Note: the PDK is modified. The flow below ran on IHP SG13G2 with a modified .lib file, in which the cells' delays, pin capacitances and power were randomly rescaled. The results are therefore not those of the original IHP SG13G2. The other PDK files (.lef, .gds, wire RC) are unchanged.

**config.mk**
```make
export PLATFORM = ihp-sg13g2
export DESIGN_NAME = alu_arbiter_flat
export DESIGN_NICKNAME = d
export VERILOG_FILES = /design/src/rtl/alu_pkg.sv /design/src/rtl/alu_arbiter_if.sv /design/src/rtl/rr_arb2.sv /design/src/rtl/alu_arbiter.sv /design/src/flat_wrapper.sv
export SDC_FILE = /design/constraint.sdc
export NUM_CORES = 1
export LEC_CHECK = 0
export BUFFER_PORTS_ARGS = -buffer_cell sg13g2_buf_2
export CAP_MARGIN = 10
export CORE_MARGIN = 35
export CORE_UTILIZATION = 48
export DETAILED_ROUTE_END_ITERATION = 8
export HOLD_SLACK_MARGIN = 0.12
export LIB_FILES = /design/modified/sg13g2_stdcell_typ_1p20V_25C.lib
export PLACE_DENSITY = 0.8
export SKIP_LAST_GASP = 1
export SLEW_MARGIN = 20
export SYNTH_ARGS = -nofsm -noshare
export SYNTH_HDL_FRONTEND = slang
export SYNTH_HIERARCHICAL = 1
export SYNTH_SLANG_ARGS = --single-unit
```
**constraint.sdc**
```tcl
create_clock -name clk -period 1.3 [get_ports clk]
set_clock_uncertainty 0.15 [all_clocks]
set_input_delay 0.13 -clock clk [delete_from_list [all_inputs] [get_ports clk]]
set_output_delay 0.13 -clock clk [all_outputs]
set_load 0.005 [all_outputs]
```
**src/rtl/alu_pkg.sv**
```systemverilog
// Shared types and constants for the ALU arbiter: funct3 codes, FSM states and
// the funct3 support check used to sanitise requests.
package alu_pkg;

  localparam int XLEN = 32;

  localparam logic [2:0] ADD_F3  = 3'b000;
  localparam logic [2:0] SLL_F3  = 3'b001;
  localparam logic [2:0] SLT_F3  = 3'b010;
  localparam logic [2:0] SLTU_F3 = 3'b011;
  localparam logic [2:0] XOR_F3  = 3'b100;
  localparam logic [2:0] SR_F3   = 3'b101;
  localparam logic [2:0] OR_F3   = 3'b110;
  localparam logic [2:0] AND_F3  = 3'b111;

  typedef enum logic [1:0] {
    IDLE = 2'd0,
    EXEC = 2'd1,
    RESP = 2'd2
  } arb_state_t;

  // The shared alu only implements add/or/and/sll/srl.
  function automatic logic f3_supported(input logic [2:0] f3);
    return (f3 == ADD_F3) || (f3 == OR_F3) || (f3 == AND_F3) ||
           (f3 == SLL_F3) || (f3 == SR_F3);
  endfunction

endpackage

```
**src/rtl/alu_arbiter_if.sv**
```systemverilog
// Request/response channels plus the alu-facing bus of the arbiter.
// slave = arbiter side, master = requesters/consumer/alu side.
interface alu_arbiter_if #(
  parameter int XLEN  = 32,
  parameter int CNT_W = 16
) ();
  logic [1:0]       req_valid;
  logic [1:0]       req_ready;
  logic [XLEN-1:0]  req0_r1;
  logic [XLEN-1:0]  req0_r2;
  logic [2:0]       req0_funct3;
  logic [XLEN-1:0]  req1_r1;
  logic [XLEN-1:0]  req1_r2;
  logic [2:0]       req1_funct3;
  logic             rsp_valid;
  logic             rsp_ready;
  logic             rsp_id;
  logic [XLEN-1:0]  rsp_data;
  logic             rsp_zero;
  logic             rsp_err;
  logic [XLEN-1:0]  alu_r1;
  logic [XLEN-1:0]  alu_r2;
  logic [2:0]       alu_funct3;
  logic [XLEN-1:0]  alu_out;
  logic             alu_zero;
  logic             busy;
  logic [CNT_W-1:0] op_count;

  modport slave (
    input  req_valid, req0_r1, req0_r2, req0_funct3,
           req1_r1, req1_r2, req1_funct3, rsp_ready, alu_out, alu_zero,
    output req_ready, rsp_valid, rsp_id, rsp_data, rsp_zero, rsp_err,
           alu_r1, alu_r2, alu_funct3, busy, op_count
  );

  modport master (
    output req_valid, req0_r1, req0_r2, req0_funct3,
           req1_r1, req1_r2, req1_funct3, rsp_ready, alu_out, alu_zero,
    input  req_ready, rsp_valid, rsp_id, rsp_data, rsp_zero, rsp_err,
           alu_r1, alu_r2, alu_funct3, busy, op_count
  );
endinterface

```
**src/rtl/rr_arb2.sv**
```systemverilog
// Two-way round-robin grant: a lone requester wins, a tie goes to the
// requester that was not granted last.
module rr_arb2 (
  input  logic [1:0] req,
  input  logic       last,
  output logic [1:0] gnt
);
  always_comb begin
    gnt = req;
    if (req == 2'b11) begin
      gnt = last ? 2'b01 : 2'b10;
    end
  end
endmodule

```
**src/rtl/alu_arbiter.sv**
```systemverilog
// Shares one external combinational alu between the execute stage (req0) and
// the branch/address unit (req1); one operation in flight, tagged response.
module alu_arbiter #(
  parameter int XLEN  = alu_pkg::XLEN,
  parameter int CNT_W = 16
) (
  input  logic         clk,
  input  logic         rst_n,
  alu_arbiter_if.slave bus
);
  import alu_pkg::arb_state_t;
  import alu_pkg::IDLE;
  import alu_pkg::EXEC;
  import alu_pkg::RESP;
  import alu_pkg::ADD_F3;
  import alu_pkg::SLL_F3;
  import alu_pkg::SR_F3;
  import alu_pkg::f3_supported;

  localparam int SHAMT_W = $clog2(XLEN);

  arb_state_t       state_reg;
  arb_state_t       state_next;
  logic             last_grant_reg;
  logic [1:0]       gnt;
  logic             accept;
  logic             sel_id;
  logic [XLEN-1:0]  sel_r1;
  logic [XLEN-1:0]  sel_r2;
  logic [2:0]       sel_f3;
  logic [XLEN-1:0]  san_r1;
  logic [XLEN-1:0]  san_r2;
  logic [2:0]       san_f3;
  logic             san_err;
  logic [XLEN-1:0]  op_r1_reg;
  logic [XLEN-1:0]  op_r2_reg;
  logic [2:0]       op_f3_reg;
  logic             op_id_reg;
  logic             op_err_reg;
  logic [XLEN-1:0]  rsp_data_reg;
  logic             rsp_zero_reg;
  logic [CNT_W-1:0] op_count_reg;

  rr_arb2 u_rr_arb2 (
    .req  (bus.req_valid),
    .last (last_grant_reg),
    .gnt  (gnt)
  );

  // Ready is a function of valid and state only, never of the response side.
  assign bus.req_ready = (state_reg == IDLE) ? gnt : 2'b00;
  assign accept        = |(bus.req_valid & bus.req_ready);

  assign sel_id = gnt[1];
  assign sel_r1 = sel_id ? bus.req1_r1     : bus.req0_r1;
  assign sel_r2 = sel_id ? bus.req1_r2     : bus.req0_r2;
  assign sel_f3 = sel_id ? bus.req1_funct3 : bus.req0_funct3;

  // Unsupported codes become add 0+0 so the alu yields a clean zero result.
  always_comb begin
    san_err = !f3_supported(sel_f3);
    san_f3  = sel_f3;
    san_r1  = sel_r1;
    san_r2  = sel_r2;
    if (san_err) begin
      san_f3 = ADD_F3;
      san_r1 = '0;
      san_r2 = '0;
    end else if ((sel_f3 == SLL_F3) || (sel_f3 == SR_F3)) begin
      san_r2 = {{(XLEN-SHAMT_W){1'b0}}, sel_r2[SHAMT_W-1:0]};
    end
  end

  always_comb begin
    state_next = state_reg;
    unique case (state_reg)
      IDLE:    if (accept) state_next = EXEC;
      EXEC:    state_next = RESP;
      RESP:    if (bus.rsp_ready) state_next = IDLE;
      default: state_next = IDLE;
    endcase
  end

  always_ff @(posedge clk) begin
    if (!rst_n) begin
      state_reg <= IDLE;
    end else begin
      state_reg <= state_next;
    end
  end

  always_ff @(posedge clk) begin
    if (!rst_n) begin
      last_grant_reg <= 1'b1;
      op_r1_reg      <= '0;
      op_r2_reg      <= '0;
      op_f3_reg      <= '0;
      op_id_reg      <= 1'b0;
      op_err_reg     <= 1'b0;
      rsp_data_reg   <= '0;
      rsp_zero_reg   <= 1'b0;
    end else begin
      if (accept) begin
        last_grant_reg <= sel_id;
        op_r1_reg      <= san_r1;
        op_r2_reg      <= san_r2;
        op_f3_reg      <= san_f3;
        op_id_reg      <= sel_id;
        op_err_reg     <= san_err;
      end
      if (state_reg == EXEC) begin
        rsp_data_reg <= op_err_reg ? '0 : bus.alu_out;
        rsp_zero_reg <= op_err_reg | bus.alu_zero;
      end
    end
  end

  always_ff @(posedge clk) begin
    if (!rst_n) begin
      op_count_reg <= '0;
    end else if ((state_reg == RESP) && bus.rsp_ready) begin
      op_count_reg <= op_count_reg + CNT_W'(1);
    end
  end

  assign bus.alu_r1     = op_r1_reg;
  assign bus.alu_r2     = op_r2_reg;
  assign bus.alu_funct3 = op_f3_reg;
  assign bus.rsp_valid  = (state_reg == RESP);
  assign bus.rsp_id     = op_id_reg;
  assign bus.rsp_data   = rsp_data_reg;
  assign bus.rsp_zero   = rsp_zero_reg;
  assign bus.rsp_err    = op_err_reg;
  assign bus.busy       = (state_reg != IDLE);
  assign bus.op_count   = op_count_reg;

endmodule
```
**src/flat_wrapper.sv**
```systemverilog
// flat-port wrapper written by rule: the top's interface ports become plain ports
module alu_arbiter_flat import alu_pkg::arb_state_t; import alu_pkg::IDLE; import alu_pkg::EXEC; import alu_pkg::RESP; import alu_pkg::ADD_F3; import alu_pkg::SLL_F3; import alu_pkg::SR_F3; import alu_pkg::f3_supported;
#(
  parameter int XLEN  = alu_pkg::XLEN,
  parameter int CNT_W = 16
)
  (clk, rst_n, bus_req_valid, bus_req0_r1, bus_req0_r2, bus_req0_funct3, bus_req1_r1, bus_req1_r2, bus_req1_funct3, bus_rsp_ready, bus_alu_out, bus_alu_zero, bus_req_ready, bus_rsp_valid, bus_rsp_id, bus_rsp_data, bus_rsp_zero, bus_rsp_err, bus_alu_r1, bus_alu_r2, bus_alu_funct3, bus_busy, bus_op_count);
  alu_arbiter_if #(.XLEN(XLEN), .CNT_W(CNT_W)) bus_i ();
  input  logic clk;
  input  logic rst_n;
  input wire logic [$bits(bus_i.req_valid)-1:0] bus_req_valid;
  input wire logic [$bits(bus_i.req0_r1)-1:0] bus_req0_r1;
  input wire logic [$bits(bus_i.req0_r2)-1:0] bus_req0_r2;
  input wire logic [$bits(bus_i.req0_funct3)-1:0] bus_req0_funct3;
  input wire logic [$bits(bus_i.req1_r1)-1:0] bus_req1_r1;
  input wire logic [$bits(bus_i.req1_r2)-1:0] bus_req1_r2;
  input wire logic [$bits(bus_i.req1_funct3)-1:0] bus_req1_funct3;
  input wire logic [$bits(bus_i.rsp_ready)-1:0] bus_rsp_ready;
  input wire logic [$bits(bus_i.alu_out)-1:0] bus_alu_out;
  input wire logic [$bits(bus_i.alu_zero)-1:0] bus_alu_zero;
  output wire logic [$bits(bus_i.req_ready)-1:0] bus_req_ready;
  output wire logic [$bits(bus_i.rsp_valid)-1:0] bus_rsp_valid;
  output wire logic [$bits(bus_i.rsp_id)-1:0] bus_rsp_id;
  output wire logic [$bits(bus_i.rsp_data)-1:0] bus_rsp_data;
  output wire logic [$bits(bus_i.rsp_zero)-1:0] bus_rsp_zero;
  output wire logic [$bits(bus_i.rsp_err)-1:0] bus_rsp_err;
  output wire logic [$bits(bus_i.alu_r1)-1:0] bus_alu_r1;
  output wire logic [$bits(bus_i.alu_r2)-1:0] bus_alu_r2;
  output wire logic [$bits(bus_i.alu_funct3)-1:0] bus_alu_funct3;
  output wire logic [$bits(bus_i.busy)-1:0] bus_busy;
  output wire logic [$bits(bus_i.op_count)-1:0] bus_op_count;
  assign bus_i.req_valid = bus_req_valid;
  assign bus_i.req0_r1 = bus_req0_r1;
  assign bus_i.req0_r2 = bus_req0_r2;
  assign bus_i.req0_funct3 = bus_req0_funct3;
  assign bus_i.req1_r1 = bus_req1_r1;
  assign bus_i.req1_r2 = bus_req1_r2;
  assign bus_i.req1_funct3 = bus_req1_funct3;
  assign bus_i.rsp_ready = bus_rsp_ready;
  assign bus_i.alu_out = bus_alu_out;
  assign bus_i.alu_zero = bus_alu_zero;
  assign bus_req_ready = bus_i.req_ready;
  assign bus_rsp_valid = bus_i.rsp_valid;
  assign bus_rsp_id = bus_i.rsp_id;
  assign bus_rsp_data = bus_i.rsp_data;
  assign bus_rsp_zero = bus_i.rsp_zero;
  assign bus_rsp_err = bus_i.rsp_err;
  assign bus_alu_r1 = bus_i.alu_r1;
  assign bus_alu_r2 = bus_i.alu_r2;
  assign bus_alu_funct3 = bus_i.alu_funct3;
  assign bus_busy = bus_i.busy;
  assign bus_op_count = bus_i.op_count;
  alu_arbiter #(.XLEN(XLEN), .CNT_W(CNT_W)) u_core (.clk(clk), .rst_n(rst_n), .bus(bus_i));
endmodule
```
**ihp-sg13g2_excerpts/config.mk**
```make
# Some lines of ihp-sg13g2/config.mk
# A value set with ?= is a default, which the design's own settings replace.
export DONT_USE_CELLS += \
sg13g2_lgcp_1 \
sg13g2_sighold \
sg13g2_slgcp_1 \
sg13g2_dfrbp_2
export IO_PLACER_V ?= Metal2
export IO_PLACER_H ?= Metal3
export MIN_ROUTING_LAYER    ?= Metal2
export MAX_ROUTING_LAYER    ?= Metal5
```
**ihp-sg13g2_excerpts/tech.lef**
```lef
# Some lines of ihp-sg13g2/lef/sg13g2_tech.lef
LAYER Metal1
  TYPE ROUTING ;
  DIRECTION HORIZONTAL ;
  PITCH 0.42 ;
  WIDTH 0.16 ;
END Metal1
LAYER Metal2
  TYPE ROUTING ;
  DIRECTION VERTICAL ;
  PITCH 0.48 ;
  WIDTH 0.20 ;
END Metal2
LAYER Metal3
  TYPE ROUTING ;
  DIRECTION HORIZONTAL ;
  PITCH 0.42 ;
  WIDTH 0.20 ;
END Metal3
LAYER Metal4
  TYPE ROUTING ;
  DIRECTION VERTICAL ;
  PITCH 0.48 ;
  WIDTH 0.20 ;
END Metal4
LAYER Metal5
  TYPE ROUTING ;
  DIRECTION HORIZONTAL ;
  PITCH 0.42 ;
  WIDTH 0.20 ;
END Metal5
# Some lines of ihp-sg13g2/lef/sg13g2_stdcell.lef
SITE CoreSite
  CLASS CORE ;
  SIZE 0.48 BY 3.78 ;
END CoreSite
```
**ihp-sg13g2_excerpts/setRC.tcl**
```tcl
# Some lines of ihp-sg13g2/setRC.tcl
# kohm/um and pF/um, for estimates until the routed wires are extracted.
set_layer_rc -layer Metal2 -resistance 2.53519E-03 -capacitance 1.69121E-04
set_layer_rc -layer Metal3 -resistance 1.54329E-03 -capacitance 1.82832E-04
set_layer_rc -layer Metal4 -resistance 6.31424E-04 -capacitance 1.66454E-04
set_layer_rc -layer Metal5 -resistance 6.84051E-04 -capacitance 8.57431E-05
set_wire_rc -signal -resistance 2.07259E-03 -capacitance 1.73072E-04
set_wire_rc -clock -resistance 2.48603E-03 -capacitance 1.44812E-04
```
**ihp-sg13g2_excerpts/modified/cells.lib**
```liberty
/* modified .lib: these are not the original PDK's values */
/* Excerpt of the modified library that the flow read. Cells: for some kinds of gate, the type with
   the most total area after synthesis of run 1. It also covers part of the worst setup path after
   layout of run 1. Delay tables are given for some arcs of that path, cut to the rows and columns
   near its slews and loads. Further tables are examples, with their first few index points only.
   Other cells, attributes and tables are omitted. */
/* /design/modified/sg13g2_stdcell_typ_1p20V_25C.lib (modified) */
library (sg13g2_stdcell_typ_1p20V_25C) {
  delay_model : table_lookup;
  capacitive_load_unit (1,pf);
  leakage_power_unit : "1pW";
  time_unit : "1ns";
  voltage_unit : "1V";
  input_threshold_pct_fall : 50;
  input_threshold_pct_rise : 50;
  nom_voltage : 1.2;
  output_threshold_pct_fall : 50;
  output_threshold_pct_rise : 50;
  slew_lower_threshold_pct_fall : 20;
  slew_lower_threshold_pct_rise : 20;
  slew_upper_threshold_pct_fall : 80;
  slew_upper_threshold_pct_rise : 80;
  power_lut_template (POWER_7x7ds1) {
    variable_1 : input_transition_time;
    variable_2 : total_output_net_capacitance;
  }
  lu_table_template (TIMING_DELAY_7x7ds1) {
    variable_1 : input_net_transition;
    variable_2 : total_output_net_capacitance;
  }
  power_lut_template (passive_POWER_7x1ds1) {
    variable_1 : input_transition_time;
  }
  cell (sg13g2_a21oi_1) {
    area : 9.072;
    cell_leakage_power : 82.4234;
    pin (Y) {
      direction : "output";
      function : "!((A1*A2)+B1)";
      timing () {
        related_pin : "A1";
        timing_sense : negative_unate;
        timing_type : combinational;
        cell_rise (TIMING_DELAY_7x7ds1) {
          index_1 ("0.0186, 0.0966");
          index_2 ("0.001, 0.0234");
          values ( \
            "0.0234551, 0.0893515", \
            "0.0363239, 0.105581" \
          );
        }
      }
      internal_power () {
        related_pin : "B1";
        rise_power (POWER_7x7ds1) {
          index_1 ("0.0186, 0.0966");
          index_2 ("0.001, 0.0234");
          values ( \
            "0.00288826, 0.00346453", \
            "0.00281171, 0.00314401" \
          );
        }
      }
    }
    pin (A1) {
      direction : "input";
      capacitance : 0.0036167;
    }
    pin (A2) {
      direction : "input";
      capacitance : 0.00365939;
    }
    pin (B1) {
      direction : "input";
      capacitance : 0.00345395;
    }
  }
  cell (sg13g2_and2_1) {
    area : 9.072;
    cell_leakage_power : 177.517;
    pin (X) {
      direction : "output";
      function : "(A*B)";
      timing () {
        related_pin : "A";
        timing_sense : positive_unate;
        timing_type : combinational;
        cell_rise (TIMING_DELAY_7x7ds1) {
          index_1 ("0.0186, 0.0966, 0.174");
          index_2 ("0.001, 0.0234");
          values ( \
            "0.0430934, 0.0878033", \
            "0.0640167, 0.109359", \
            "0.0777472, 0.123627" \
          );
        }
      }
    }
    pin (A) {
      direction : "input";
      capacitance : 0.00310192;
    }
    pin (B) {
      direction : "input";
      capacitance : 0.00309407;
    }
  }
  cell (sg13g2_buf_1) {
    area : 7.2576;
    cell_leakage_power : 147.825;
    pin (X) {
      direction : "output";
      function : "A";
      timing () {
        related_pin : "A";
        timing_sense : positive_unate;
        timing_type : combinational;
        cell_rise (TIMING_DELAY_7x7ds1) {
          index_1 ("0.0186, 0.0966, 0.174");
          index_2 ("0.001, 0.0234, 0.039, 0.0648");
          values ( \
            "0.0288265, 0.0668827, 0.0921568, 0.133875", \
            "0.0481251, 0.0865522, 0.111867, 0.15352", \
            "0.060197, 0.0990518, 0.124319, 0.166042" \
          );
        }
      }
    }
    pin (A) {
      direction : "input";
      capacitance : 0.00258026;
    }
  }
  cell (sg13g2_dfrbpq_1) {
    area : 48.9888;
    cell_leakage_power : 699.407;
    pin (Q) {
      direction : "output";
      function : "IQ";
      timing () {
        related_pin : "CLK";
        timing_sense : non_unate;
        timing_type : rising_edge;
        cell_fall (TIMING_DELAY_7x7ds1) {
          index_1 ("0.0186, 0.0966");
          index_2 ("0.0234, 0.039, 0.0648");
          values ( \
            "0.192389, 0.224233, 0.27679", \
            "0.227105, 0.259075, 0.311605" \
          );
        }
      }
    }
    pin (CLK) {
      direction : "input";
      capacitance : 0.00254811;
      internal_power () {
        rise_power (passive_POWER_7x1ds1) {
          index_1 ("0.0186, 0.0966, 0.174");
          values ( \
            "0.0131457, 0.012686, 0.0127174" \
          );
        }
      }
    }
    pin (D) {
      direction : "input";
      capacitance : 0.00130605;
    }
    pin (RESET_B) {
      direction : "input";
      capacitance : 0.00467973;
    }
    ff (IQ,IQN) {
      clear : "RESET_B'";
      clocked_on : "CLK";
      next_state : "D";
    }
  }
  cell (sg13g2_inv_1) {
    area : 5.4432;
    cell_leakage_power : 68.0435;
    pin (Y) {
      direction : "output";
      function : "!(A)";
      timing () {
        related_pin : "A";
        timing_sense : negative_unate;
        timing_type : combinational;
        cell_fall (TIMING_DELAY_7x7ds1) {
          index_1 ("0.0966, 0.174");
          index_2 ("0.0234, 0.039");
          values ( \
            "0.0931015, 0.122831", \
            "0.119997, 0.154976" \
          );
        }
      }
    }
    pin (A) {
      direction : "input";
      capacitance : 0.00286745;
    }
  }
  cell (sg13g2_mux2_1) {
    area : 18.144;
    cell_leakage_power : 177.364;
    pin (X) {
      direction : "output";
      function : "(!S*A0)+(S*A1)";
      timing () {
        related_pin : "A0";
        timing_sense : positive_unate;
        timing_type : combinational;
        cell_rise (TIMING_DELAY_7x7ds1) {
          index_1 ("0.0186, 0.0966");
          index_2 ("0.001, 0.0234, 0.039");
          values ( \
            "0.0536561, 0.101618, 0.131766", \
            "0.0777754, 0.125964, 0.156177" \
          );
        }
      }
      internal_power () {
        related_pin : "S";
        rise_power (POWER_7x7ds1) {
          index_1 ("0.0186, 0.0966");
          index_2 ("0.001, 0.0234, 0.039");
          values ( \
            "0.0119813, 0.0124837, 0.01252", \
            "0.0118608, 0.0123377, 0.0124148" \
          );
        }
      }
    }
    pin (A0) {
      direction : "input";
      capacitance : 0.00244688;
    }
    pin (A1) {
      direction : "input";
      capacitance : 0.00253846;
    }
    pin (S) {
      direction : "input";
      capacitance : 0.00444427;
    }
  }
  cell (sg13g2_nand2_1) {
    area : 7.2576;
    pin (Y) {
      direction : "output";
      function : "!(A*B)";
      timing () {
        related_pin : "B";
        timing_sense : negative_unate;
        timing_type : combinational;
        cell_fall (TIMING_DELAY_7x7ds1) {
          index_1 ("0.0186, 0.0966");
          index_2 ("0.001, 0.0234");
          values ( \
            "0.0220884, 0.0807503", \
            "0.0376075, 0.103988" \
          );
        }
      }
    }
    pin (A) {
      direction : "input";
      capacitance : 0.00372285;
    }
    pin (B) {
      direction : "input";
      capacitance : 0.00384177;
    }
  }
  cell (sg13g2_nand3_1) {
    area : 9.072;
    cell_leakage_power : 108.109;
    pin (Y) {
      direction : "output";
      function : "!(A*B*C)";
    }
    pin (A) {
      direction : "input";
      capacitance : 0.0037149;
    }
    pin (B) {
      direction : "input";
      capacitance : 0.00388224;
    }
    pin (C) {
      direction : "input";
      capacitance : 0.00384313;
    }
  }
  cell (sg13g2_nor2_1) {
    area : 7.2576;
    cell_leakage_power : 71.3142;
    pin (Y) {
      direction : "output";
      function : "!(A+B)";
      timing () {
        related_pin : "A";
        timing_sense : negative_unate;
        timing_type : combinational;
        cell_rise (TIMING_DELAY_7x7ds1) {
          index_1 ("0.0186, 0.0966");
          index_2 ("0.001, 0.0234");
          values ( \
            "0.0356557, 0.146979", \
            "0.055769, 0.173434" \
          );
        }
      }
    }
    pin (A) {
      direction : "input";
      capacitance : 0.00343597;
    }
    pin (B) {
      direction : "input";
      capacitance : 0.00329854;
    }
  }
  cell (sg13g2_o21ai_1) {
    area : 9.072;
    cell_leakage_power : 96.2464;
    pin (Y) {
      direction : "output";
      function : "!((A1+A2)*B1)";
      timing () {
        related_pin : "A1";
        timing_sense : negative_unate;
        timing_type : combinational;
        cell_rise (TIMING_DELAY_7x7ds1) {
          index_1 ("0.0186, 0.0966");
          index_2 ("0.001, 0.0234, 0.039");
          values ( \
            "0.0334207, 0.111813, 0.165492", \
            "0.0476741, 0.128016, 0.181836" \
          );
        }
      }
    }
    pin (A1) {
      direction : "input";
      capacitance : 0.00377614;
    }
    pin (A2) {
      direction : "input";
      capacitance : 0.00374147;
    }
    pin (B1) {
      direction : "input";
      capacitance : 0.00359479;
    }
  }
  cell (sg13g2_or3_1) {
    area : 12.7008;
    cell_leakage_power : 171.911;
    pin (X) {
      direction : "output";
      function : "(A+B+C)";
      timing () {
        related_pin : "A";
        timing_sense : positive_unate;
        timing_type : combinational;
        cell_rise (TIMING_DELAY_7x7ds1) {
          index_1 ("0.0186, 0.0966");
          index_2 ("0.001, 0.0234");
          values ( \
            "0.0393794, 0.0806402", \
            "0.0643196, 0.105821" \
          );
        }
      }
    }
    pin (A) {
      direction : "input";
      capacitance : 0.0028796;
    }
    pin (B) {
      direction : "input";
      capacitance : 0.00280567;
    }
    pin (C) {
      direction : "input";
      capacitance : 0.00266742;
    }
  }
  cell (sg13g2_tiehi) {
    area : 7.2576;
    cell_leakage_power : 59.2274;
    pin (L_HI) {
      direction : "output";
      function : "1";
    }
  }
  cell (sg13g2_xnor2_1) {
    area : 14.5152;
    cell_leakage_power : 144.128;
    pin (Y) {
      direction : "output";
      function : "!(A^B)";
      timing () {
        related_pin : "A";
        timing_sense : non_unate;
        timing_type : combinational;
        cell_rise (TIMING_DELAY_7x7ds1) {
          index_1 ("0.0186, 0.0966, 0.174");
          index_2 ("0.001, 0.0234, 0.039");
          values ( \
            "0.0446048, 0.15286, 0.226605", \
            "0.067189, 0.179238, 0.253281", \
            "0.0812187, 0.202021, 0.276703" \
          );
        }
      }
    }
    pin (A) {
      direction : "input";
      capacitance : 0.00764563;
    }
    pin (B) {
      direction : "input";
      capacitance : 0.0069201;
    }
  }
}
```
The following results are with the modified .lib, not the original.
The excerpt's cells in the synthesized netlist of run 1
Instances and area: dfrbpq_1 (count 121, area of all instances 5927.6 sq um); a21oi_1 (count 106, area of all instances 961.6 sq um); mux2_1 (count 34, area of all instances 616.9 sq um); o21ai_1 (count 47, area of all instances 426.4 sq um); nand3_1 (count 43, area of all instances 390.1 sq um); buf_1 (count 52, area of all instances 377.4 sq um); nor2_1 (count 50, area of all instances 362.9 sq um); nand2_1 (count 37, area of all instances 268.5 sq um); inv_1 (count 41, area of all instances 223.2 sq um); xnor2_1 (count 7, area of all instances 101.6 sq um); and2_1 (count 10, area of all instances 90.7 sq um); or3_1 (count 4, area of all instances 50.8 sq um); tiehi (count 1, area of all instances 7.3 sq um); types not in the excerpt (15) (count 138, area of all instances 1373.4 sq um); all cells (count 691, area of all instances 11178.4 sq um).

Worst setup path after layout of run 1, arc by arc
With extracted wires. A load is pins plus wire; the timer also models wire resistance, so a delay can differ from the table's value at that load.

Path type: reg2reg. Clock arrival at the launching flip-flop: 0.2020 ns.

Arcs: dfrbpq_1 (timing arc CLK->Q, edges rise->fall, wire delay to the input 0.0000 ns, input slew 0.0133 ns, load 0.0343 pF, cell delay 0.2117 ns, output arrival 0.4137 ns); nor2_2 (timing arc A->Y, edges fall->rise, wire delay to the input 0.0007 ns, input slew 0.1015 ns, load 0.0263 pF, cell delay 0.1247 ns, output arrival 0.5391 ns); inv_1 (timing arc A->Y, edges rise->fall, wire delay to the input 0.0007 ns, input slew 0.1082 ns, load 0.0236 pF, cell delay 0.0974 ns, output arrival 0.6372 ns); nor2_1 (timing arc A->Y, edges fall->rise, wire delay to the input 0.0002 ns, input slew 0.0716 ns, load 0.0086 pF, cell delay 0.0885 ns, output arrival 0.7260 ns); buf_1 (timing arc A->X, edges rise->rise, wire delay to the input 0.0002 ns, input slew 0.0803 ns, load 0.0496 pF, cell delay 0.1245 ns, output arrival 0.8507 ns); buf_1 (timing arc A->X, edges rise->rise, wire delay to the input 0.0008 ns, input slew 0.1200 ns, load 0.0162 pF, cell delay 0.0778 ns, output arrival 0.9292 ns); nand2_1 (timing arc B->Y, edges rise->fall, wire delay to the input 0.0001 ns, input slew 0.0436 ns, load 0.0140 pF, cell delay 0.0624 ns, output arrival 0.9918 ns); a21oi_1 (timing arc A1->Y, edges fall->rise, wire delay to the input 0.0002 ns, input slew 0.0599 ns, load 0.0102 pF, cell delay 0.0579 ns, output arrival 1.0499 ns); dlygate4sd3_1 (timing arc A->X, edges rise->rise, wire delay to the input 0.0002 ns, input slew 0.0569 ns, load 0.0069 pF, cell delay 0.2236 ns, output arrival 1.2737 ns).

Arrival: 1.2738 ns. Data required time: 1.2426 ns. Path slack: -0.0312 ns.

The following results are with the modified .lib, not the original.
==> results.md, run 1 <==
- Status: finished with violations
- Failing checks: max-fanout violations, negative setup slack
- Worst-path fanout max: 8
- Area after DPL: 14,910 µm²
- Fin area: 21,200 µm²
- Actual slew at the worst max-slew pin: 369.5 ps
- Port Buffers: 293
- CP delay by family, top: buffers and inverters
- Metal3 wire len: 22,210 µm
- Clock H-tree levels: 5
- Final core utilization: 0.9450
- Synth Warn #: 5
- Core Area: 22,430 µm²
- VDD IR-drop max: 7262 µV
- WL/cell: 41.68 µm
- CTS tree: built
- Most frequent cell after synthesis: dfrbpq_1
- Area delta synth->final: 89.63%
- Clk slew on worst S/H paths: 10 ps
- Antenna-violating nets left: 0
- Max-fanout violation count: 1
- R2R setup slack: -30 ps
- DR pass1 iterations: 5
- Tcrit/Tclk final: 1.024
- Slew headroom: 0.8526
- Initial core utilization: 0.4983
- Leading post-synthesis cells by instance count: 121 x dfrbpq_1, 106 x a21oi_1, 52 x buf_1, 50 x nor2_1, 47 x o21ai_1
- Max-cap violations: 0
- Post-route setup slack: -31.16 ps
- Critical Path Source Type: flip-flop
- Share of cells above drive strength 1: 0.2480
- Vias: 10,020
- Power per Cell Area: 705.2 nW/µm²
- Avg Synthesized Cell Area: 16.18 µm²
- HP Class: primary input to flip-flop
- Routed WL: 61,690 µm
- Synth area leader: dfrbpq_1
- Crit path largest cell delay: 220 ps
- Fin crit period: 1331 ps
- FF+latch count, synth: 121
- Syn Inst Count: 691
- Worst EP arrival: 1270 ps
- Crit path kind: flip-flop to flip-flop
- Ys flop type: dfrbpq_1
- Post-Syn Area: 11,180 µm²
- Hold Vio Cnt, Final: 0
- Row cnt: 39
- CP bufs+invs: 4
- Most frequent CP cell: buf_1
- Synth top area cells: dfrbpq_1 53%, a21oi_1 8.6%, mux2_1 5.5%
- CTS buffer count: 49
- Crit end category: flip-flop
- First-pass GRT wire length: 72,780 µm
- Final setup viols: 12
- Vias in the first global route: 8,385
- DRC: 0
- Final Wtd Congestion: 0.6161
- Via density: 6.770
- Metal4 wire len: 11,170 µm
- RSZ-0062 raised after global routing: yes
- Max Fclk: 751.2 MHz
- Die X-Extent: 222.6 µm
- Root Driver: buf_8
- CTS Buffer Depth: 3
- Share of Yosys cell area claimed by the top area cell type: 0.5303
- Cell Chain, Critical Path: nor2_2 -> inv_1 -> nor2_1 -> buf_1 -> buf_1 -> nand2_1 -> a21oi_1 -> dlygate4sd3_1
- Initial DRC Count: 1,292
- I/O pins: 294
- Fill cell count: 426
- Tapcell count: 0
- Initial antenna violation count: 0
- Die area: 49,550 µm²
- Final #Nets: 1,647
- Clk Latency, worst-skew pair: 220 ps
- Sequential-to-total area share from yosys stat: 0.5303
- Final Max Tran Viols: 0
- Grt ovf: 0
- Number of diodes: 0
- Yosys cell types: 28
- Critical path required time: 1240 ps
- # clock sinks: 121
- Die height: 222.6 µm
- Metal2 Routed Length: 28,200 µm
- Pin count of the biggest net entering global routing: 17
- GRT Overall Usage: 0.1353
- Slowest-stage cell, CP: dlygate4sd3_1
- HPWL after DPL: 29,130 µm
- Lkg Pwr: 453.1 nW
power by group:
part / switching [mW] / total (mW) / internal, mW
combinational: 0.919 / 2.24 / 1.32
clock: 1.75 / 6.30 / 4.55
sequential: 0.0973 / 6.41 / 6.31
total: 2.77 / 14.9 / 12.2
kinds of logic (layout without fill, tap and decap cells):
kind of cell / after synthesis / in the layout / synth area share
AND/OR/NAND/NOR: 271 / 271 / 0.2168
multiplexers: 34 / 34 / 0.05519
XOR/XNOR: 7 / 7 / 0.009089
flip-flops: 121 / 121 / 0.5303
other: 1 / 121 / 0.0006492
AO/OA/AOI/OAI: 156 / 156 / 0.1272
buffers and inverters: 101 / 770 / 0.06070
path summary, 6_finish.rpt:
check,from,end,cells past startpoint
hold / removal,bus_req1_funct3[2],u_core/bus.alu_funct3[2],5
setup / recovery,u_core/state_reg[0],u_core/bus.rsp_id,8
hold reg to reg,u_core/bus.alu_r2[20],u_core/bus.alu_r2[20],2
setup reg to reg,u_core/state_reg[0],u_core/bus.rsp_id,8
cell type report:
class,count,area [µm²],share of cell area
tie,121,878.2,0.04143
inverter,41,223.2,0.01053
timing repair buffer,673,8031,0.3788
multi-input combinational,468,4580,0.2160
clock buffer,56,1555,0.07335
sequential,121,5931,0.2798
tightest hold or removal path: stages:
cell and delay (ps):
buf_2 60, nand3_1 50, o21ai_1 60, nor3_1 60, nor2_1 40
layer usage:
layer / GRT usage / up-vias / share of wire
Metal4: 0.01668 / 34 / 0.18
Metal3: 0.1747 / 1240 / 0.36
Metal1: - / 3919 / -
Metal2: 0.3729 / 4827 / 0.46
Metal5: 0 / - / 0.0018
layout by cell type, fill, tap and decap left out, types with 3 or more instances in the layout:
cell type | netlist | final
nor2_1 | 50 | 50
buf_8 | 0 | 33
mux2_1 | 34 | 34
buf_16 | 0 | 16
tiehi | 1 | 121
xnor2_1 | 7 | 7
nand3_1 | 43 | 43
nand2_1 | 37 | 37
buf_2 | 7 | 309
and3_1 | 3 | 3
nand2b_1 | 5 | 4
o21ai_1 | 47 | 47
inv_1 | 41 | 41
dlygate4sd3_1 | 0 | 285
and2_1 | 10 | 10
nand3b_1 | 3 | 3
a21oi_1 | 106 | 105
dfrbpq_1 | 121 | 119
nor2b_1 | 40 | 39
buf_1 | 52 | 86
or3_1 | 4 | 4
nor3_1 | 40 | 40
nand4_1 | 31 | 31
through the flow:
stage	TNS [ps]	setup WS (ps)	instances	power, mW	hold slack [ps]
2_1_floorplan	0	356.8	811	7.000	57.44
3_3_place_gp	0	218.2	1135	7.555	74.25
3_5_place_dp	0	200.1	1135	7.579	76.95
4_1_cts	0	2.727	1431	14.31	-71.28
5_1_grt	-973.3	-108.4	1480	15.19	76.76
6_report	-186.7	-31.16	1480	14.95	94.03
repair_timing:
action / 4_1_cts / 5_1_grt
setup buffers: 0 / 4
resized for setup: 0 / 20
hold buffers: 240 / 45
endpoints found under the hold margin: 120 / 43
endpoints found under the setup margin: 0 / 37
Note: power is estimated with default switching activity, not from simulation.
==> inputs of run 2 (changes only) <==
- CORE_ASPECT_RATIO: not set -> 0.7
- CORE_UTILIZATION: 48 -> 45
- PLACE_DENSITY: 0.8 -> 0.79
- clock period: 1.3 -> 1.2 ns (I/O delays scaled with it)
The following results are with the modified .lib, not the original.
==> results.md, run 2 (synthesis gave the netlist of run 1 again) <==
- Worst hold endpoint: u_core/bus.alu_r1[18]
- CTS Buffer Depth: 3 (unchanged)
- Number of diodes: 0 (unchanged)
- Hold Vio Cnt, Final: 0 (unchanged)
- Critical Path Source Type: flip-flop
- Hold path start: u_core/bus.alu_r1[18]
- Die height: 201.9 µm (-9.3%)
- WHS Path Cells: 2 (-3)
- Core Area: 24,180 µm² (+7.8%)
- Crit end category: flip-flop
- Worst-path fanout max: 8 (unchanged)
- Root Driver: buf_8
- WL/cell: 41.62 µm (-0.15%)
- Max-cap violations: 0 (unchanged)
- Final Wtd Congestion: 0.6251 (+1.5%)
- # clock sinks: 121 (unchanged)
- Final #Nets: 1,655 (+0.49%)
- Initial DRC Count: 1,460 (+13%)
- Fin cells: 1,488 (+0.54%)
- Crit path kind: flip-flop to flip-flop
- Grt ovf: 0 (unchanged)
- Worst EP arrival: 1180 ps (-90 ps)
- Row cnt: 34 (-13%)
- Clk Latency, worst-skew pair: 210 ps (about the same)
- Critical path required time: 1150 ps (-90 ps)
- Actual slew at the worst max-slew pin: 293.2 ps (-76.37 ps)
- Max Fclk: 810.3 MHz (+7.9%)
- Clk slew on worst S/H paths: 10 ps (about the same)
- Metal2 Routed Length: 27,950 µm (-0.88%)
- Vias in the first global route: 8,623 (+2.8%)
- Metal4 wire len: 10,720 µm (-4.0%)
- Final Max Tran Viols: 0 (unchanged)
- Failing checks: max-fanout violations, negative setup slack
- CTS buffer count: 49 (unchanged)
- Final setup viols: 4 (-8)
- Slew headroom: 0.8831 (+0.03046)
- Vias: 9,903 (-1.2%)
- HPWL after DPL: 30,130 µm (+3.4%)
- Routed WL: 61,930 µm (+0.39%)
- Reg2reg start: u_core/bus.rsp_err
- Tcrit/Tclk final: 1.028 (+0.004464)
- R2R setup slack: -30 ps (about the same)
- Fin crit period: 1234 ps (-97.04 ps)
- Pin count of the biggest net entering global routing: 17 (unchanged)
- First-pass GRT wire length: 76,310 µm (+4.8%)
- Antenna-violating nets left: 0 (unchanged)
- Max-fanout violation count: 1 (unchanged)
- VDD IR-drop max: 20,240 µV (+180%)
- Metal3 wire len: 23,110 µm (+4.1%)
- DR pass1 iterations: 5 (unchanged)
- Share of cells above drive strength 1: 0.2466 (-0.001333)
- Commonest non-fill, non-tap cell in the layout: buf_2
- Port Buffers: 293 (unchanged)
- Place WS: 114.5 ps (-85.60 ps)
- Status: finished with violations
- DRC: 0 (unchanged)
- Power per Cell Area: 758.5 nW/µm² (+7.6%)
- Pwr Total: 16.13 mW (+7.9%)
- RSZ-0062 raised after global routing: yes
- Via density: 6.655 (-1.7%)
- Clock H-tree levels: 5 (unchanged)
- Initial core utilization: 0.4623 (-0.03608)
- Die area: 52,160 µm² (+5.3%)
- Inst Count DP: 1,144 (+0.79%)
- I/O pins: 294 (unchanged)
- Die X-Extent: 258.4 µm (+16%)
- Initial antenna violation count: 0 (unchanged)
- Tapcell count: 0 (unchanged)
- CTS tree: built
- Area delta synth->final: 90.20%
- Post-route setup TNS: -70.05 ps (+116.7 ps)
- FF-to-FF End: u_core/bus.rsp_data[26]
- Lkg Pwr: 544.8 nW (+20%)
- R2r worst-path depth: 6 (-2)
- HP Class: flip-flop to flip-flop
- Most frequent cells in the layout: 305 x buf_2, 284 x dlygate4sd3_1, 121 x tiehi, 117 x dfrbpq_1, 105 x a21oi_1
- Post-route setup slack: -34.12 ps (-2.961 ps)
- GRT Overall Usage: 0.1331 (-0.002214)
## run 2: cell count changes in the layout (fill, tap and decap cells not counted)
| cell | delta |
|---|---|
| buf_2 | -4 |
| dfrbpq_2 | +2 |
| dlygate4sd3_1 | -1 |
| nor2b_1 | +1 |
| nor2b_2 | -1 |
| buf_4 | +3 |
| buf_1 | +10 |
| dfrbpq_1 | -2 |
## run 2: worst max path at each step
stage | startpoint | to | slack, ps | depth (start not counted)
after floorplan | u_core/bus.op_count[5] | u_core/bus.op_count[9] | 260 | 4
after global placement | bus_req_valid[1] | u_core/bus.alu_r2[27] | 140 | 9
after detailed placement | bus_req_valid[1] | u_core/bus.alu_r1[7] | 110 | 7
after CTS | u_core/state_reg[0] | u_core/bus.rsp_data[4] | 10 | 7
after global routing | u_core/bus.rsp_err | u_core/bus.rsp_data[26] | -50 | 6
final | u_core/bus.rsp_err | u_core/bus.rsp_data[26] | -30 | 6
## run 2: where the power goes
| group | internal (mW) | switching [mW] |
|---|---|---|
| combinational | 1.38 | 1.01 |
| sequential | 6.84 | 0.104 |
| clock | 4.93 | 1.87 |
| total | 13.1 | 2.99 |
## run 2: worst max-delay path: stages, from the launching register on
cell and delay [ps]:
dfrbpq_2 220, buf_1 90, buf_1 90, nor3_1 210, a21oi_1 60, dlygate4sd3_1 230, nor2_1 50
## run 2: cell type report
| class | instances | area [µm²] |
|---|---|---|
| Clock buffer | 56 | 1555 |
| Fill cell | 632 | 2921 |
| Inverter | 41 | 223.2 |
| Sequential cell | 121 | 5935 |
| Multi-Input combinational cell | 468 | 4576 |
| Tie cell | 121 | 878.2 |
| Timing Repair Buffer | 681 | 8094 |
## run 2: layer usage
layer   GRT usage  up-vias  part of all wire
Metal1          -     3946                 -
Metal2     0.3339     4773              0.45
Metal3     0.1825     1164              0.37
Metal4    0.03298       20              0.17
Metal5          0        -            0.0023
## run 2: repair_timing
item | 4_1_cts | 5_1_grt
endpoints found under the setup margin | 0 | 78
hold endpoints to repair | 120 | 41
resized for setup | 0 | 9
setup buffers | 0 | 4
hold buffers | 241 | 43
## run 2: stage by stage
| stage | utilization | hold slack [ps] | cell area [µm²] |
|---|---|---|---|
| 6_report | 0.8792 | 100.4 | 21260 |
| 3_5_place_dp | 0.6206 | 76.64 | 15010 |
| 2_1_floorplan | - | 47.44 | 12050 |
| 5_1_grt | 0.8792 | 114.5 | 21260 |
| 3_3_place_gp | 0.6206 | 74.05 | 15010 |
| 4_1_cts | 0.8476 | -34.37 | 20500 |
==> inputs of run 3 (changes only) <==
- ABC_AREA: not set -> 1
- CAP_MARGIN: 10 -> 20
- CTS_BUF_LIST: not set -> sg13g2_buf_2
The following results are with the modified .lib, not the original.
==> results.md, run 3 <==
- Synth Warn #: 5 (unchanged)
- Comb pwr share: 0.216 (+0.068)
- WL/cell: 37.09 µm (-11%)
- Initial core utilization: 0.4711 (+0.008886)
- FF+latch count, synth: 121 (unchanged)
- Area delta synth->final: 85.51%
- Post-route setup TNS: -216.7 ps (-146.6 ps)
- Clk Latency, worst-skew pair: 240 ps (+30 ps)
- Power per Cell Area: 575.4 nW/µm² (-24%)
- Synth area leader: dfrbpq_1
- Leading post-synthesis cells by instance count: 121 x dfrbpq_1, 117 x nand2_1, 88 x a21oi_1, 80 x nand2b_1, 69 x o21ai_1
- Metal2 Routed Length: 26,890 µm (-3.8%)
- Share of cells above drive strength 1: 0.2645 (+0.01789)
- CTS Buffer Depth: 3 (unchanged)
- Max-fanout violation count: 1 (unchanged)
- Fin crit period: 1246 ps (+12.11 ps)
- Clock H-tree levels: 5 (unchanged)
- Critical Path Source Type: flip-flop
- Slew headroom: 0.9130 (+0.02990)
- HPWL after DPL: 28,880 µm (-4.2%)
- Lkg Pwr: 501.8 nW (-7.9%)
- Core Area: 23,170 µm² (-4.2%)
- Failing checks: max-fanout violations, negative setup slack
- Number of diodes: 0 (unchanged)
- Crit end category: flip-flop
- Via density: 6.104 (-8.3%)
- CTS buffer count: 49 (unchanged)
- Die height: 200.3 µm (-0.77%)
- Worst EP arrival: 1210 ps (+30 ps)
- Metal3 wire len: 21,390 µm (-7.5%)
- Row cnt: 33 (-2.9%)
- Syn Inst Count: 685 (-0.87%)
- Clk pwr share: 0.191 (-0.230)
- Initial DRC Count: 1,041 (-29%)
- Initial antenna violation count: 0 (unchanged)
- Metal4 wire len: 7123 µm (-34%)
- First-pass GRT wire length: 65,350 µm (-14%)
- Share of Yosys cell area claimed by the top area cell type: 0.5430 (+0.01269)
- DRC: 0 (unchanged)
- Sw Share: 0.1979 (+0.01261)
- Most frequent cells in the layout: 365 x buf_2, 298 x dlygate4sd3_1, 121 x tiehi, 118 x dfrbpq_1, 116 x nand2_1
- Clk slew on worst S/H paths: 30 ps (+20 ps)
- Ys flop type: dfrbpq_1
- Max-cap violations: 0 (unchanged)
- Most frequent cell after synthesis: dfrbpq_1
- Max Fclk: 802.4 MHz (-0.97%)
- Final Max Tran Viols: 0 (unchanged)
- Synth top area cells: dfrbpq_1 54%, nand2_1 7.8%, a21oi_1 7.3%
- Avg Synthesized Cell Area: 15.94 µm² (-1.5%)
- Pin count of the biggest net entering global routing: 17 (unchanged)
- Tcrit/Tclk final: 1.039 (+0.01009)
- Port Buffers: 293 (unchanged)
- Post-Syn Area: 10,920 µm² (-2.3%)
- Final Wtd Congestion: 0.6256 (about the same)
- Final #Nets: 1,664 (+0.54%)
- Sequential-to-total area share from yosys stat: 0.5430 (+0.01269)
- GRT Overall Usage: 0.1154 (-0.01769)
- Root Driver: buf_2
- Worst-path fanout max: 7 (-1)
- HP Class: flip-flop to flip-flop
- Die area: 51,310 µm² (-1.6%)
- Crit path kind: flip-flop to flip-flop
- Hold Vio Cnt, Final: 0 (unchanged)
- Post-route setup slack: -46.23 ps (-12.11 ps)
- Antenna-violating nets left: 0 (unchanged)
- Final setup viols: 12 (+8)
- Die X-Extent: 256.2 µm (-0.86%)
- DR pass1 iterations: 5 (unchanged)
- Commonest non-fill, non-tap cell in the layout: buf_2
- Yosys cell types: 26 (-7.1%)
- Vias in the first global route: 8,108 (-6.0%)
- Actual slew at the worst max-slew pin: 218.2 ps (-74.98 ps)
- I/O pins: 294 (unchanged)
- Worst hold slack: 101.2 ps (+0.8470 ps)
- Internal: 9.347 mW (-29%)
- Vias: 9,138 (-7.7%)
- # clock sinks: 121 (unchanged)
- Tapcell count: 0 (unchanged)
- RSZ-0062 raised after global routing: yes
- Critical path required time: 1170 ps (+20 ps)
- Status: finished with violations
- Routed WL: 55,520 µm (-10%)
- CTS tree: built
- Net Switching: 2.306 mW (-23%)
- VDD IR-drop max: 11,880 µV (-41%)
- Grt ovf: 0 (unchanged)
- Reg power frac: 0.594 (+0.164)
- Pwr Total: 11.65 mW (-28%)
## run 3: through the flow
step,setup WS [ps],cells,utilization,area [µm²]
after detailed placement,-7.343,1135,0.6379,14780
after global routing,-104.4,1497,0.8740,20250
after CTS,2.557,1431,0.8276,19180
after global placement,60.48,1135,0.6379,14780
after floorplan,63.78,805,-,11790
final,-46.23,1497,0.8740,20250
## run 3: area by class of cell
| type | instances | area (µm²) |
|---|---|---|
| clock inverters | 7 | 38.10 |
| fillers | 666 | 2919 |
| flip-flops and latches | 121 | 5933 |
| inverters | 27 | 179.6 |
| repair buffers | 687 | 8343 |
| clock buffers | 49 | 444.5 |
| multi-input cells | 485 | 4436 |
| tie cells | 121 | 878.2 |
## run 3: what timing repair did
action | CTS | global route
pin swaps | 0 | 3
endpoints found under the hold margin | 119 | 45
setup endpoints to repair | 1 | 54
hold buffers | 239 | 59
setup buffers | 1 | 7
resized for setup | 0 | 25
## run 3: cell families after synthesis
logic type | after synthesis | synth area share
other | 1 | 0.0006648
multiplexers | 25 | 0.04155
AO/OA/AOI/OAI | 162 | 0.1368
buffers and inverters | 78 | 0.05185
AND/OR/NAND/NOR | 298 | 0.2262
flip-flops | 121 | 0.5430
## run 3: metal layers
metal | track usage | part of all wire | vias up
Metal5 | 0 | 0.0022 | -
Metal4 | 0.01534 | 0.13 | 21
Metal3 | 0.1661 | 0.39 | 869
Metal2 | 0.2962 | 0.48 | 4380
Metal1 | - | - | 3868
## run 3: critical path, stage by stage, from the launching register on
cell      delay, ps
dfrbpq_2        170
a21oi_2          80
buf_1            60
nand2_1          40
inv_1            40
a21oi_1          30
a21o_1           70
inv_1            40
a21oi_1          40
nor2_1          130
nand2_1          60
inv_2            80
nand2b_1         70
a21oi_1          50
## run 3: path summary, 6_finish.rpt
check                                      startpoint                    end  slack (ps)  cells past startpoint
worst max-delay path            u_core/last_grant_reg  u_core/bus.alu_r2[28]         -50                     13
worst min-delay path            u_core/bus.alu_r1[27]  u_core/bus.alu_r1[27]         100                      2
worst max register to register  u_core/last_grant_reg  u_core/bus.alu_r2[28]         -50                     13
worst min register to register  u_core/bus.alu_r1[27]  u_core/bus.alu_r1[27]         100                      2
## run 3: power by group through the flow
stage / Clock [mW] / Combinational, mW / Sequential, mW
floorplan: 0 / 0.752 / 6.95
finish: 2.22 / 2.51 / 6.92
global placement: 0 / 1.43 / 6.95
global route: 2.35 / 2.61 / 6.92
CTS: 2.05 / 2.10 / 6.91
detailed placement: 0 / 1.45 / 6.96
